## src/rtl/spi_rx_pkg.sv

```systemverilog
// Shared types and field widths for the SPI write receiver.
package spi_rx_pkg;

    localparam int CMD_W   = 8;
    localparam int ADDR_W  = 24;
    localparam int DATA_W  = 32;
    localparam int FRAME_W = CMD_W + ADDR_W + DATA_W;
    localparam int CNT_W   = 6;

    localparam logic [CMD_W-1:0] WRITE_CMD_DEFAULT = 8'hA4;

    typedef enum logic [2:0] {
        IDLE,
        CMD,
        ADDR,
        DATA,
        HOLD
    } rx_state_e;

endpackage

```

## src/rtl/spi_rx_shifter.sv

```systemverilog
// MSB-first frame shift register and bit counter for the SPI receiver.
module spi_rx_shifter
    import spi_rx_pkg::*;
(
    input  logic               sck,
    input  logic               rst,
    input  logic               clear_i,
    input  logic               shift_en_i,
    input  logic               bit_i,
    output logic [FRAME_W-1:0] frame_o,
    output logic [CNT_W-1:0]   count_o
);

    logic [FRAME_W-1:0] shift_q, shift_d;
    logic [CNT_W-1:0]   count_q, count_d;

    always_comb begin
        shift_d = shift_q;
        count_d = count_q;
        if (clear_i) begin
            shift_d = '0;
            count_d = '0;
        end else if (shift_en_i) begin
            shift_d = {shift_q[FRAME_W-2:0], bit_i};
            count_d = count_q + CNT_W'(1);
        end
    end

    always_ff @(posedge sck or posedge rst) begin
        if (rst) begin
            shift_q <= '0;
            count_q <= '0;
        end else begin
            shift_q <= shift_d;
            count_q <= count_d;
        end
    end

    // While shifting, expose the frame including the bit being sampled now,
    // so the last bit can be committed on the same edge that samples it.
    assign frame_o = shift_en_i ? {shift_q[FRAME_W-2:0], bit_i} : shift_q;
    assign count_o = count_q;

endmodule

```

## src/rtl/spi_receiver.sv

```systemverilog
// SPI write receiver: 8-bit command, 24-bit address, 32-bit data per cs frame.
// Define SPI_RX_FRAME_ERR_EN to add the frame_err_out abort/bad-command pulse.
module spi_receiver
    import spi_rx_pkg::*;
#(
    parameter logic [CMD_W-1:0] WRITE_CMD = WRITE_CMD_DEFAULT
) (
    input  logic              sck,
    input  logic              rst,
    input  logic              cs,
    input  logic              copi,
    output logic              wr_en_out,
    output logic [ADDR_W-1:0] wr_address_out,
    output logic [DATA_W-1:0] wr_data_out
`ifdef SPI_RX_FRAME_ERR_EN
    ,
    output logic              frame_err_out
`endif
);

    localparam logic [CNT_W-1:0] CMD_LAST   = CNT_W'(CMD_W - 1);
    localparam logic [CNT_W-1:0] ADDR_LAST  = CNT_W'(CMD_W + ADDR_W - 1);
    localparam logic [CNT_W-1:0] FRAME_LAST = CNT_W'(FRAME_W - 1);

    rx_state_e          state_q, state_d;
    logic               armed_q;
    logic               shift_en, clear, commit;
    logic [FRAME_W-1:0] frame;
    logic [CNT_W-1:0]   count;
    logic               wr_en_q, wr_en_d;
    logic [ADDR_W-1:0]  wr_addr_q, wr_addr_d;
    logic [DATA_W-1:0]  wr_data_q, wr_data_d;
`ifdef SPI_RX_FRAME_ERR_EN
    logic               frame_err_q, frame_err_d;
`endif

    spi_rx_shifter u_shifter (
        .sck        (sck),
        .rst        (rst),
        .clear_i    (clear),
        .shift_en_i (shift_en),
        .bit_i      (copi),
        .frame_o    (frame),
        .count_o    (count)
    );

    // armed_q blocks a frame already in flight across reset from being taken
    // as new; a high cs sample must be seen first.
    always_ff @(posedge sck or posedge rst) begin
        if (rst) begin
            state_q <= IDLE;
            armed_q <= 1'b0;
        end else begin
            state_q <= state_d;
            armed_q <= armed_q | cs;
        end
    end

    always_comb begin
        state_d   = state_q;
        shift_en  = 1'b0;
        clear     = 1'b0;
        commit    = 1'b0;
`ifdef SPI_RX_FRAME_ERR_EN
        frame_err_d = 1'b0;
`endif
        if (cs) begin
            state_d = IDLE;
            clear   = 1'b1;
`ifdef SPI_RX_FRAME_ERR_EN
            frame_err_d = (state_q == CMD) || (state_q == ADDR) || (state_q == DATA);
`endif
        end else begin
            unique case (state_q)
                IDLE: begin
                    if (armed_q) begin
                        state_d  = CMD;
                        shift_en = 1'b1;
                    end
                end
                CMD: begin
                    shift_en = 1'b1;
                    if (count == CMD_LAST) state_d = ADDR;
                end
                ADDR: begin
                    shift_en = 1'b1;
                    if (count == ADDR_LAST) state_d = DATA;
                end
                DATA: begin
                    shift_en = 1'b1;
                    if (count == FRAME_LAST) begin
                        state_d = HOLD;
                        commit  = (frame[FRAME_W-1 -: CMD_W] == WRITE_CMD);
`ifdef SPI_RX_FRAME_ERR_EN
                        frame_err_d = (frame[FRAME_W-1 -: CMD_W] != WRITE_CMD);
`endif
                    end
                end
                HOLD: begin
                end
                default: state_d = IDLE;
            endcase
        end

        wr_en_d   = commit;
        wr_addr_d = commit ? frame[DATA_W +: ADDR_W] : wr_addr_q;
        wr_data_d = commit ? frame[DATA_W-1:0]       : wr_data_q;
    end

    always_ff @(posedge sck or posedge rst) begin
        if (rst) begin
            wr_en_q   <= 1'b0;
            wr_addr_q <= '0;
            wr_data_q <= '0;
        end else begin
            wr_en_q   <= wr_en_d;
            wr_addr_q <= wr_addr_d;
            wr_data_q <= wr_data_d;
        end
    end

`ifdef SPI_RX_FRAME_ERR_EN
    always_ff @(posedge sck or posedge rst) begin
        if (rst) frame_err_q <= 1'b0;
        else     frame_err_q <= frame_err_d;
    end

    assign frame_err_out = frame_err_q;
`endif

    assign wr_en_out      = wr_en_q;
    assign wr_address_out = wr_addr_q;
    assign wr_data_out    = wr_data_q;

endmodule

```

## config.mk

```make
export PLATFORM = ihp-sg13g2
export DESIGN_NAME = spi_receiver
export DESIGN_NICKNAME = d
export VERILOG_FILES = /design/src/rtl/spi_rx_pkg.sv /design/src/rtl/spi_rx_shifter.sv /design/src/rtl/spi_receiver.sv
export SDC_FILE = /design/constraint.sdc
export NUM_CORES = 1
export LEC_CHECK = 0
export BUFFER_PORTS_ARGS = -buffer_cell sg13g2_buf_2
export CAP_MARGIN = 20
export CORE_UTILIZATION = 58
export CTS_CLUSTER_DIAMETER = 120
export DETAILED_ROUTE_END_ITERATION = 8
export GPL_TIMING_DRIVEN = 0
export HOLD_SLACK_MARGIN = 0.06
export PLACE_DENSITY = 0.92
export SYNTH_ARGS = -nofsm -noshare
export SYNTH_HDL_FRONTEND = slang
export SYNTH_HIERARCHICAL = 1
export SYNTH_SLANG_ARGS = --single-unit
```

## constraint.sdc

```tcl
create_clock -name sck -period 1.95 [get_ports sck]
set_input_delay 0 -clock sck [delete_from_list [all_inputs] [get_ports sck]]
set_output_delay 0 -clock sck [all_outputs]
set_load 0.02 [all_outputs]
```

==> After elaboration in Yosys (flattened, before gate mapping) <==
Cells that the tools add are included.
{ "op_classes": {"n_addsub": 1, "reduce_logical": 4, "muxes": 17, "eq_ne": 13, "n_bitwise": 1} }
{ "op_table": {"columns": ["cell", "n"], "rows": [
  ["$mux W64", 2],
  ["$mux W3", 5],
  ["$pmux W3 S5", 1],
  ["$mux W6", 2],
  ["$ne A3 B3 Y1 const B", 4],
  ["$eq A8 B8 Y1 const B", 1],
  ["$add A6 B1 Y6 const B", 1],
  ["$eq A3 B2 Y1 const B", 2],
  ["$eq A6 B3 Y1 const B", 1],
  ["$eq A6 B5 Y1 const B", 1],
  ["$eq A6 B6 Y1 const B", 1],
  ["$mux W1", 6],
  ["$reduce_and A5 Y1", 1],
  ["$eq A3 B1 Y1 const B", 1],
  ["$eq A3 B3 Y1 const B", 1],
  ["$logic_not A3 Y1", 1],
  ["$reduce_or A3 Y1", 1],
  ["$ne A2 B2 Y1 const B", 1],
  ["$pmux W1 S2", 1],
  ["$reduce_bool A2 Y1", 1],
  ["$or A1 B1 Y1", 1]
]} }
{ "totals": {"wordCells": 43, "input_bits": 4, "ff_bits": 131, "out_inout_bits": 57} }

==> Depth between registers and ports, before layout <==
Gate-level depths: netlist of run 1.
{ "logic_depth": {"ltp_word": 9, "mapped_depth": 13, "depth_no_buf": 7} }

==> Cells and area by module <==
Netlist of run 1, hierarchy kept.
{ "by_module_without_submodules": {"columns": ["mod", "area_per_inst_um2", "seq_area_each_um2", "instances", "cells_per_inst"], "rows": [
  ["spi_rx_shifter", 5568.4, 3429.2, 1, 234],
  ["spi_receiver", 4556.0, 2988.3, 1, 160]
]} }

==> Least setup slack after synthesis of run 1 <==
OpenSTA, ideal clock, no wires.
{ "synth_path": {"path_type": "register to register", "start": "reg state_q[2]", "end": "reg wr_data_q[11], in the netlist wr_data_out[11]", "path_stages_with_launch": 13, "required_time_ps": 1831, "setup_ps": 119, "period_less_slack_ps": 1710, "setup_slack_ps": 240, "arrival_time_ps": 1591, "n_path_buf": 6, "path_cell_list": "dfrbpq_1 -> nor2_1 -> nor2b_1 -> buf_8 -> buf_8 -> buf_8 -> mux2_1 -> nor4_1 -> nand4_1 -> buf_4 -> buf_16 -> buf_16 -> mux2_1"} }
{ "synth_via": {"elab_chain_len": 9, "word_cells_on_any_way": 12, "classes_between": "eq/ne: 4; mux: 6; reduce/logical: 2"} }
{ "synth_rtl": {"columns": ["item", "line_no", "text"], "rows": [
  ["start: declaration", "spi_receiver.sv:25", "rx_state_e state_q, state_d;"],
  ["start signal: assignment", "spi_receiver.sv:54", "state_q <= state_d;"],
  ["$eq A3 B2 Y1 or $eq A3 B1 Y1 (tied branches)", "spi_receiver.sv:74", "unique case (state_q)"],
  ["$reduce_or A3 Y1 (no source line)", null, null],
  ["$pmux W1 S2 (*)", "spi_receiver.sv:74", null],
  ["$mux W1 (*)", "spi_receiver.sv:67", "if (cs) begin"],
  ["via shift_en", "spi_receiver.sv:27", "logic shift_en, clear, commit;"],
  ["$mux W64 (*)", "spi_rx_shifter.sv:41", "assign frame_o = shift_en_i ? {shift_q[FRAME_W-2:0], bit_i} : shift_q;"],
  ["via frame[60]", "spi_receiver.sv:28", "logic [FRAME_W-1:0] frame;"],
  ["$eq A8 B8 Y1 (*)", "spi_receiver.sv:93", "commit = (frame[FRAME_W-1 -: CMD_W] == WRITE_CMD);"],
  ["$mux W1 (*)", "spi_receiver.sv:91", "if (count == FRAME_LAST) begin"],
  ["$mux W1 (*)", "spi_receiver.sv:74", null],
  ["$mux W1 (*)", "spi_receiver.sv:67", null],
  ["end signal: assignment", "spi_receiver.sv:118", "wr_data_q <= wr_data_d;"],
  ["end: declaration", "spi_receiver.sv:32", "logic [DATA_W-1:0] wr_data_q, wr_data_d;"]
]} }
Mark *: on every way through the listed nets, which the timed path passes. The rest lies on a longest branch.
A chain may end at the register's enable or synchronous reset.

==> Worst setup path after layout of run 1 <==
{ "layout_path": {"start": "reg state_q[2]", "end": "reg wr_data_q[22], in the netlist wr_data_out[22]"} }
Same word-level chain as after synthesis.

==> flow_metrics.env, run 1 <==
export IMPL_clkSlewWorstSetupHoldPaths_ns=0.04
export IMPL_synth_warning_count=4
export IMPL_syn_avg_cell_area_sq_um=25.7
export IMPL_grt_max_degree=17
export IMPL_crit_fanout=8
export IMPL_clock_fmax_mhz=534
export IMPL_crit_path_top_delay_cell="dfrbpq_2"
export IMPL_dr_pass1_iters=4
export IMPL_grt_util_all_layers_pct=8.33
export IMPL_min_period_ns=1.87
export IMPL_dieHeight_microns=167
export IMPL_run_status="finished, violations left"
export IMPL_antenna_cells=0
export IMPL_hold_violations=0
export IMPL_grt_first_pass_wirelength_microns=26600
export IMPL_grt_pass1_vias=3817
export IMPL_r2r_end="wr_data_out[22]$_DFFE_PP0P_"
export IMPL_wl_microns=16700
export IMPL_r2r_start="state_q[2]$_DFFE_PP0P_"
export IMPL_layout_drive_gt1_share_pct=25.0
export IMPL_initialDrtViolationCount=156
export IMPL_dpl_hpwl_microns=11600
export IMPL_clockBufferDepth=3
export IMPL_die_area_sq_um=27900
export IMPL_multi_input_area_sq_um=3270
export IMPL_slew_viol_final=0
export IMPL_path_buf_inv=9
export IMPL_synthSimpleGateAreaFrac_pct=8.94
export IMPL_cts_sinks=131
export IMPL_gp_congestion=0.502
export IMPL_r2r_cells=15
export IMPL_hp_start="cs"
export IMPL_fillers=646
export IMPL_violations="fanout limit"
export IMPL_synth_xor_area_share_pct=0.573
export IMPL_clkLatencyLatePin_ns=0.43
export IMPL_floorplan_initialDensity_pct=59.9
export IMPL_nNetsFinal=563
export IMPL_synth_cell_types=25
export IMPL_critPathKind="register to register"
export IMPL_mappedNetlistNets=398
export IMPL_final_setup_viol_count=0
export IMPL_ant_nets=0
export IMPL_num_rows=34
export IMPL_regArea_sq_um=6420
export IMPL_grt_antenna_before_repair=0
export IMPL_cp_end_kind="register"
export IMPL_relSlewSlack_pct=89.3
export IMPL_fin_crit_sh_pct=96.1
export IMPL_overflow=0
export IMPL_synth_area_mux_share_pct=21.7
export IMPL_synth_comb_area_leader="multiplexers"
export IMPL_io_pins=61
export IMPL_drc=0
export IMPL_cp_start_kind="register"
export IMPL_tritoncts="built"
export IMPL_tightest_slew_ns=0.268
export IMPL_hold_end="state_q[2]$_DFFE_PP0P_"
export IMPL_rrSetupSlack_ns=0.08
export IMPL_detail_route_wl_per_cell_microns=29.8
export IMPL_syn_area_sq_um=10100
export IMPL_numPortBuffers=60
export IMPL_synthCells=394
export IMPL_clock_root_buffer="buf_4"
export IMPL_drv_fanout=1
export IMPL_required_ns=2.25
export IMPL_finClkSkew_ns=0.0114
export IMPL_hold_ws_ns=0.0885
export IMPL_syn_to_final_growth_pct=20.1
export IMPL_vias=3458
export IMPL_fin_total_pwr_mw=5.77
export IMPL_core_area_sq_um=16900
export IMPL_nWellTaps=0
export IMPL_synth_seq_area_share_pct=63.4
export IMPL_final_common_cell="dfrbpq_1"
export IMPL_ctsHtreeMaxLevel=5
export IMPL_cpLargestDelayFamily="buffers and inverters"
export IMPL_die_w_microns=167
export IMPL_leakage_nw=402
export IMPL_slowest_delay_ns=0.19
export IMPL_ir_drop_mv=3.62
export IMPL_synth_compound_area_share_pct=0.806
export IMPL_final_cell_mix="dfrbpq_1 (128), mux2_1 (121), nor2b_1 (67)"
export IMPL_synth_main_ff_cell="dfrbpq_1"
export IMPL_cpMostUsedCell="buf_16"
export IMPL_cts_buffers=49
export IMPL_path_cells="nor2_2 -> nor2b_2 -> buf_8 -> buf_16 -> buf_8 -> buf_16 -> mux2_1 -> nor4_2 -> nand4_1 -> buf_4 -> buf_16 -> buf_16 -> buf_16 -> buf_8 -> mux2_1"
export IMPL_max_cap_viol_count=0
export IMPL_synth_seq_cells=131
export IMPL_power_density_nw_per_um2=475
export IMPL_via_per_inst=6.18
export IMPL_worstPathArrival_ns=2.18
export IMPL_hp_class="input port to register"
export IMPL_min_path_cells=3
## metal layers
metal   routed length (microns)  global-route usage (%)  vias up  part of all wire (%)
Metal5                        0                       0        -                     0
Metal4                      384                   0.229        0                   2.3
Metal3                     7060                    12.5       63                    42
Metal2                     9240                    21.8     1611                    55
Metal1                        -                       -     1784                     -
## cells in the mapped netlist (all sizes together) (3+ instances only)
master    n  area, sq um
dfrbpq  131         6420
mux2    121         2200
nor2b    68          617
buf      23          428
inv       7         38.1
nor2      6         43.5
nand2     5         36.3
o21ai     5         45.4
a21oi     4         36.3
nor3      4         43.5
nand3     3         27.2
nand4     3         32.7
or2       3         27.2
## where the power goes
part	switching, mW	internal [mW]
clock	0.756	1.22
sequential	0.00492	3.63
combinational	0.0861	0.0699
total	0.847	4.92
## worst max-delay path by stage
stage                      startpoint                           to  slack (ns)  cells after the start
2_1_floorplan  state_q[2]$_DFFE_PP0P_  wr_data_out[11]$_DFFE_PP0P_        0.24                     12
3_3_place_gp   state_q[2]$_DFFE_PP0P_   wr_data_out[9]$_DFFE_PP0P_      -0.008                     12
3_5_place_dp   state_q[2]$_DFFE_PP0P_  wr_data_out[22]$_DFFE_PP0P_       -1.12                     16
4_1_cts        state_q[0]$_DFFE_PP0P_   wr_data_out[6]$_DFFE_PP0P_        0.01                     17
5_1_grt        state_q[2]$_DFFE_PP0P_  wr_data_out[22]$_DFFE_PP0P_       -0.01                     15
6_report       state_q[2]$_DFFE_PP0P_  wr_data_out[22]$_DFFE_PP0P_        0.08                     15
## through the flow
step                util (%)  instances  setup WS (ns)  area (sq um)  setup TNS (ns)
finish                  71.9        560         0.0763         12200               0
CTS                     71.6        558        0.00981         12100               0
floorplan                  -        394          0.240         10100               0
global placement        63.1        454       -0.00834         10700          -0.179
detailed placement      64.9        495          -1.12         11000          -48.49
global route            71.9        560        -0.0111         12200         -0.0186
## repair_timing
action                                  4_1_cts  5_1_grt
pin swaps                                     4        3
hold buffers                                  3        0
endpoints found under the setup margin       57       39
setup buffers                                 8        3
gates resized for setup                      28        4
endpoints found under the hold margin        19        0
## worst min-delay path, delay by kind of cell
family / cells / cell delay (ns)
buffers and inverters: 2 / 0.44
AND/OR/NAND/NOR: 1 / 0.03
## area by class of cell
class / count / area share, %
clock inverter: 3 / 0.134
inverter: 7 / 0.313
sequential: 131 / 52.8
clock buffer: 49 / 7.05
timing repair buffer: 115 / 9.40
buffer: 22 / 3.33
multi-input combinational: 233 / 26.9
## state kept, by name, summed over array words and instances (netlist names)
register and count:
u_shifter/shift_q 64, u_shifter/count_o 6, wr_address_out 24, armed_q 1, wr_data_out 32, wr_en_out 1
state_q 3
## kinds of logic after synthesis
logic type / Yosys count
XOR/XNOR: 4
AND/OR/NAND/NOR: 99
buffers and inverters: 30
flip-flops: 131
multiplexers: 121
AO/OA/AOI/OAI: 9
(Power assumes the default switching activity.)
==> run 2, diff against run 1 <==
- ABC_AREA: not set -> 1
- PLACE_DENSITY: 0.92 -> 0.81
==> run 2 against run 1 <==
  * Fmax fell by 5.0%
  * Highest routed layer is now Metal5
  * Largest cell class unchanged
  * Hold slack improved by 0.071 ns
  * Sequential power rose by 7.7%
  * Via count rose by 54%
  * Largest power group unchanged
  * Setup slack got worse by 0.099 ns
  * First-iteration DRC count rose by 110%
  * The flow finishes with violations (fanout limit, setup timing)
  * Register-to-register slack got worse by 0.099 ns
  * Core utilization rose by 3.1 points
==> flow_metrics.env, run 2 <==
export IMPL_clkLatencyLatePin_ns=0.42
export IMPL_run_status="finished, violations left"
export IMPL_leakage_nw=394
export IMPL_grt_antenna_before_repair=0
export IMPL_grt_pass1_vias=5199
export IMPL_synth_top_cells_by_area="dfrbpq_1 (60%), nor2_1 (14%), nor3_1 (6.0%)"
export IMPL_wl_microns=21900
export IMPL_largest_register="u_shifter/shift_q"
export IMPL_ir_drop_mv=6.17
export IMPL_numPortBuffers=60
export IMPL_synthCells=668
export IMPL_num_rows=35
export IMPL_max_cap_viol_count=0
export IMPL_hold_violations=0
export IMPL_die_w_microns=171
export IMPL_syn_area_sq_um=10700
export IMPL_cts_buffers=49
export IMPL_relSlewSlack_pct=89.7
export IMPL_cp_start_kind="register"
export IMPL_utilization_pct=75.0
export IMPL_final_cell_mix="nor2_1 (191), dfrbpq_1 (128), buf_1 (77)"
export IMPL_tightest_slew_ns=0.259
export IMPL_power_density_nw_per_um2=504
export IMPL_tritoncts="built"
export IMPL_via_per_inst=6.12
export IMPL_min_period_ns=1.97
export IMPL_mappedNetlistNets=672
export IMPL_clkSlewWorstSetupHoldPaths_ns=0.04
export IMPL_vias=5327
export IMPL_synth_top_area_cell="dfrbpq_1"
export IMPL_yosys_top_cells_count="nor2_1 (203), dfrbpq_1 (131), nand2_1 (77), inv_1 (72), nor3_1 (71)"
export IMPL_largest_register_ff_count=64
export IMPL_fillers=694
export IMPL_ant_nets=0
export IMPL_layout_setup_ws_ns=-0.0230
export IMPL_required_ns=2.22
export IMPL_violations="fanout limit, setup timing"
export IMPL_nNetsFinal=874
export IMPL_detail_route_wl_per_cell_microns=25.1
export IMPL_synth_seq_cells=131
export IMPL_cp_end_kind="register"
export IMPL_dpl_hpwl_microns=14400
export IMPL_ctsHtreeMaxLevel=5
export IMPL_overflow=0
export IMPL_syn_avg_cell_area_sq_um=16.1
export IMPL_crit_fanout=8
export IMPL_hp_class="input port to register"
export IMPL_drv_fanout=1
export IMPL_synth_warning_count=4
export IMPL_clock_root_buffer="buf_4"
export IMPL_core_area_sq_um=17900
export IMPL_clock_fmax_mhz=507
export IMPL_grt_max_degree=17
export IMPL_layout_drive_gt1_share_pct=21.1
export IMPL_grt_first_pass_wirelength_microns=34100
export IMPL_critPathKind="register to register"
export IMPL_final_common_cell="nor2_1"
export IMPL_dr_pass1_iters=5
export IMPL_die_area_sq_um=29300
export IMPL_finClkSkew_ns=0.00787
export IMPL_io_pins=61
export IMPL_yosysMostFrequentCell="nor2_1"
export IMPL_floorplan_initialDensity_pct=60.0
export IMPL_syn_to_final_growth_pct=25.0
export IMPL_slew_viol_final=0
export IMPL_antenna_cells=0
export IMPL_dp_slack_ns=-0.833
export IMPL_clockBufferDepth=3
export IMPL_initialDrtViolationCount=329
export IMPL_dieHeight_microns=171
export IMPL_grt_util_all_layers_pct=10.1
export IMPL_nWellTaps=0
export IMPL_worstPathArrival_ns=2.25
export IMPL_synth_cell_types=20
export IMPL_drc=0
export IMPL_gp_congestion=0.451
export IMPL_synth_main_ff_cell="dfrbpq_1"
export IMPL_fin_crit_sh_pct=101
export IMPL_final_setup_viol_count=1
export IMPL_rsz0062_at_grt="true"
export IMPL_synth_seq_area_share_pct=59.7
export IMPL_synth_top_area_share_pct=59.7
export IMPL_cts_sinks=131
run 2: cell count changes in the layout (fill, tap and decap cells not counted), moves of 53 or more:
cell / delta
nor3_1: +69
mux2_1: -121
nor2_1: +186
nand2_1: +67
o21ai_1: +53
inv_1: +65
nor2b_1: -63
run 2: per-stage QoR:
stage                     setup TNS (ns)  hold WS (ns)  cell area [sq um]  std cells  total power [mW]
final                            -0.0230         0.160              13400        871              6.77
after global routing               -2.31         0.131              13400        871              7.02
after CTS                        -0.0656         0.135              13200        868              6.68
after detailed placement          -36.93         0.208              11700        783              4.55
after global placement                 0         0.210              11300        728              4.49
after floorplan                        0         0.120              10700        668              4.39
run 2: worst max-delay path, stage by stage, from the launching register on:
cell,delay [ns]
dfrbpq_2,0.19
nor2_2,0.09
a21oi_2,0.09
buf_8,0.10
buf_16,0.07
buf_16,0.07
buf_16,0.07
buf_16,0.07
nor2_2,0.10
nor2_2,0.06
inv_1,0.04
nand4_1,0.12
nor4_2,0.13
nand2_2,0.09
buf_8,0.10
buf_16,0.07
buf_16,0.08
buf_16,0.07
buf_16,0.07
o21ai_1,0.12
run 2: final cells by class:
type	count	area [sq um]	share of cell area (%)
sequential	131	6420	47.8
multi-input combinational	429	3490	26.0
timing repair buffer	152	1620	12.1
clock buffer	49	856	6.37
buffer	34	615	4.58
inverter	73	410	3.05
clock inverter	3	16.3	0.122
run 2: cells by family after synthesis:
logic type	after synthesis	synth area share, %
simple gates	369	26.7
buf+inv	108	8.50
flops	131	59.7
compound gates	60	5.07
run 2: layer usage:
metal | vias to the layer above | routed length [microns] | track usage (%)
Metal4 | 2 | 1110 | 0.311
Metal1 | 2614 | - | -
Metal2 | 2499 | 12500 | 28.4
Metal5 | - | 14 | 0
Metal3 | 212 | 8280 | 13.5
run 2: report_power, final:
group | switching (mW) | internal [mW]
registers | 0.0647 | 3.86
logic | 0.514 | 0.353
clock network | 0.760 | 1.22
run 2: final timing paths:
kind | start | endpoint | slack (ns) | depth (start not counted)
min in group asynchronous | rst | wr_address_out[23]$_DFFE_PP0P_ | 0.39 | 4
setup reg to reg | state_q[1]$_DFFE_PP0P_ | wr_data_out[2]$_DFFE_PP0P_ | -0.02 | 19
max in group asynchronous | rst | wr_address_out[17]$_DFFE_PP0P_ | 0.99 | 6
setup / recovery | state_q[1]$_DFFE_PP0P_ | wr_data_out[2]$_DFFE_PP0P_ | -0.02 | 19
hold / removal | cs | armed_q$_DFF_PP0_ | 0.16 | 4
hold reg to reg | wr_address_out[5]$_DFFE_PP0P_ | wr_address_out[5]$_DFFE_PP0P_ | 0.28 | 2
run 2: repair_timing:
action                                 in CTS  in global routing
hold buffers                                3                  0
endpoints found under the hold margin      18                  0
gates resized for setup                    50                 31
setup endpoints to repair                  57                 56
pin swaps                                  11                 16
setup buffers                              30                 10
==> run 3, diff against run 2 <==
- REMOVE_ABC_BUFFERS: not set -> 1
==> run 3 against run 2 <==
  * Hold slack got worse by 0.064 ns
  * Combinational power decreased by 22%
  * Cell count decreased by 2.9%
  * Non-clock buffer count decreased by 25
  * Clock power about the same
  * Via count decreased by 1.9%
  * Critical path depth decreased by 1
  * Fmax increased by 3.5%
  * The run ends with fanout limit unresolved
  * Routed wire length increased by 0.23%
  * Final area decreased by 2.3%
  * First-iteration DRC count decreased by 9.4%
  * Highest routed layer unchanged
==> flow_metrics.env, run 3 (synthesis gave the netlist of run 2 again) <==
export IMPL_cpMostUsedCell="buf_16"
export IMPL_fin_area_sq_um=13100
export IMPL_tightest_slew_ns=0.318
export IMPL_slowest_delay_ns=0.19
export IMPL_dp_cells=770
export IMPL_fin_crit_sh_pct=97.8
export IMPL_cp_start_kind="register"
export IMPL_grt_antenna_before_repair=0
export IMPL_power_density_nw_per_um2=503
export IMPL_numPortBuffers=60
export IMPL_detail_route_wl_per_cell_microns=25.9
export IMPL_nWellTaps=0
export IMPL_hp_class="input port to register"
export IMPL_final_cell_mix="nor2_1 (200), dfrbpq_1 (128), nand2_1 (75)"
export IMPL_relSlewSlack_pct=87.3
export IMPL_wl_microns=21900
export IMPL_hold_violations=0
export IMPL_largest_register_ff_count=64
export IMPL_gp_congestion=0.484
export IMPL_grt_first_pass_wirelength_microns=31600
export IMPL_floorplan_initialDensity_pct=60.0
export IMPL_tritoncts="built"
export IMPL_rrSetupSlack_ns=0.04
export IMPL_min_period_ns=1.91
export IMPL_slew_viol_final=0
export IMPL_finClkSkew_ns=0.0146
export IMPL_num_rows=35
export IMPL_clkSlewWorstSetupHoldPaths_ns=0.04
export IMPL_tns_ns=0
export IMPL_worstPathArrival_ns=2.20
export IMPL_dr_pass1_iters=5
export IMPL_r2r_start="state_q[2]$_DFFE_PP0P_"
export IMPL_via_per_inst=6.18
export IMPL_clock_fmax_mhz=524
export IMPL_violations="fanout limit"
export IMPL_post_dp_cell_area_sq_um=11300
export IMPL_clock_root_buffer="buf_4"
export IMPL_syn_to_final_growth_pct=22.1
export IMPL_overflow=0
export IMPL_crit_end="wr_data_out[25]$_DFFE_PP0P_"
export IMPL_antenna_cells=0
export IMPL_largest_register="u_shifter/shift_q"
export IMPL_final_cells=846
export IMPL_clkLatencyLatePin_ns=0.43
export IMPL_drv_fanout=1
export IMPL_cts_sinks=131
export IMPL_rsz0062_at_grt="true"
export IMPL_crit_start="state_q[2]$_DFFE_PP0P_"
export IMPL_cp_end_kind="register"
export IMPL_layout_drive_gt1_share_pct=18.1
export IMPL_hold_ws_ns=0.0962
export IMPL_vias=5227
export IMPL_die_area_sq_um=29300
export IMPL_crit_path_top_delay_cell="dfrbpq_2"
export IMPL_die_w_microns=171
export IMPL_core_area_sq_um=17900
export IMPL_leakage_nw=402
export IMPL_run_status="finished, violations left"
export IMPL_critPathKind="register to register"
export IMPL_ant_nets=0
export IMPL_io_pins=61
export IMPL_r2r_end="wr_data_out[25]$_DFFE_PP0P_"
export IMPL_drc=0
export IMPL_clockBufferDepth=3
export IMPL_nNetsFinal=849
export IMPL_grt_util_all_layers_pct=9.26
export IMPL_max_cap_viol_count=0
export IMPL_r2r_cells=18
export IMPL_final_common_cell="nor2_1"
export IMPL_fillers=734
export IMPL_crit_fanout=6
export IMPL_cts_buffers=49
export IMPL_dpl_hpwl_microns=13800
export IMPL_grt_max_degree=17
export IMPL_required_ns=2.24
export IMPL_dieHeight_microns=171
export IMPL_final_setup_viol_count=0
export IMPL_path_cells="nand2b_2 -> a21oi_2 -> buf_8 -> buf_16 -> inv_8 -> buf_16 -> buf_16 -> nor2_2 -> nor2_2 -> inv_2 -> nand4_1 -> nor4_2 -> nand2_2 -> buf_8 -> buf_16 -> buf_16 -> buf_1 -> o21ai_1"
export IMPL_ir_drop_mv=13.3
export IMPL_grt_pass1_vias=4987
export IMPL_ctsHtreeMaxLevel=5
export IMPL_initialDrtViolationCount=298
## run 3: cell types whose count changed in the layout (fill, tap and decap cells not counted), moves of 2 or more
| cell | change |
|---|---|
| nor2_2 | -9 |
| buf_8 | -6 |
| nand2_2 | -3 |
| nand2_1 | +3 |
| buf_2 | -11 |
| nor2_1 | +9 |
| dlygate4sd3_1 | +2 |
| buf_4 | -2 |
| buf_1 | -9 |
## run 3: worst max-delay path: cells and delay by family, from the launching register on
kind	cells	cell delay, ns
AO/OA/AOI/OAI	2	0.21
flip-flops	1	0.19
buffers and inverters	10	0.72
AND/OR/NAND/NOR	6	0.64
## run 3: how the worst min path moves through the flow
stage,slack [ns],cells after the start,start,endpoint
finish,0.1,4,cs,u_shifter/shift_q[20]$_DFF_PP0_
global route,0.10,4,cs,u_shifter/shift_q[21]$_DFF_PP0_
CTS,0.08,4,cs,u_shifter/shift_q[21]$_DFF_PP0_
detailed placement,0.23,3,copi,u_shifter/shift_q[0]$_DFF_PP0_
global placement,0.21,3,copi,u_shifter/shift_q[0]$_DFF_PP0_
floorplan,0.06,1,cs,u_shifter/count_o[0]$_DFFE_PP0P_
## run 3: metal layers
| metal | share of wire, % | GRT usage (%) | wire, microns | vias to the layer above |
|---|---|---|---|---|
| Metal5 | 0.19 | 0.111 | 41 | - |
| Metal4 | 7.3 | 0.638 | 1610 | 6 |
| Metal3 | 37 | 12.5 | 8030 | 214 |
| Metal2 | 56 | 25.2 | 12300 | 2449 |
| Metal1 | - | - | - | 2558 |
## run 3: through the flow
stage	setup WS (ns)	utilization, %	power [mW]
after floorplan	-2.66	-	4.36
after detailed placement	-1.15	63.3	4.51
after global routing	-0.0286	73.3	6.83
after CTS	-0.00939	69.7	6.50
after global placement	-4.91	60.2	4.49
final	0.0431	73.3	6.61
## run 3: repair_timing
action | in CTS | in global routing
setup buffers | 1 | 19
hold buffers | 5 | 0
endpoints found under the hold margin | 8 | 0
endpoints found under the setup margin | 57 | 57
cloned | 0 | 0
resized for setup | 45 | 45
pin swaps | 0 | 13
## run 3: layout make-up
cell class                      instances  area (sq um)  area share, %
Clock buffer                           49           856           6.53
Multi-Input combinational cell        429          3440           26.2
Timing Repair Buffer                  161          1980           15.1
Clock inverter                          3          16.3          0.124
Inverter                               73           412           3.14
Sequential cell                       131          6420           48.9
## run 3: where the power goes
group          switching [mW]  internal (mW)
combinational           0.441          0.239
sequential             0.0768           3.86
clock                   0.772           1.22
total                    1.29           5.32
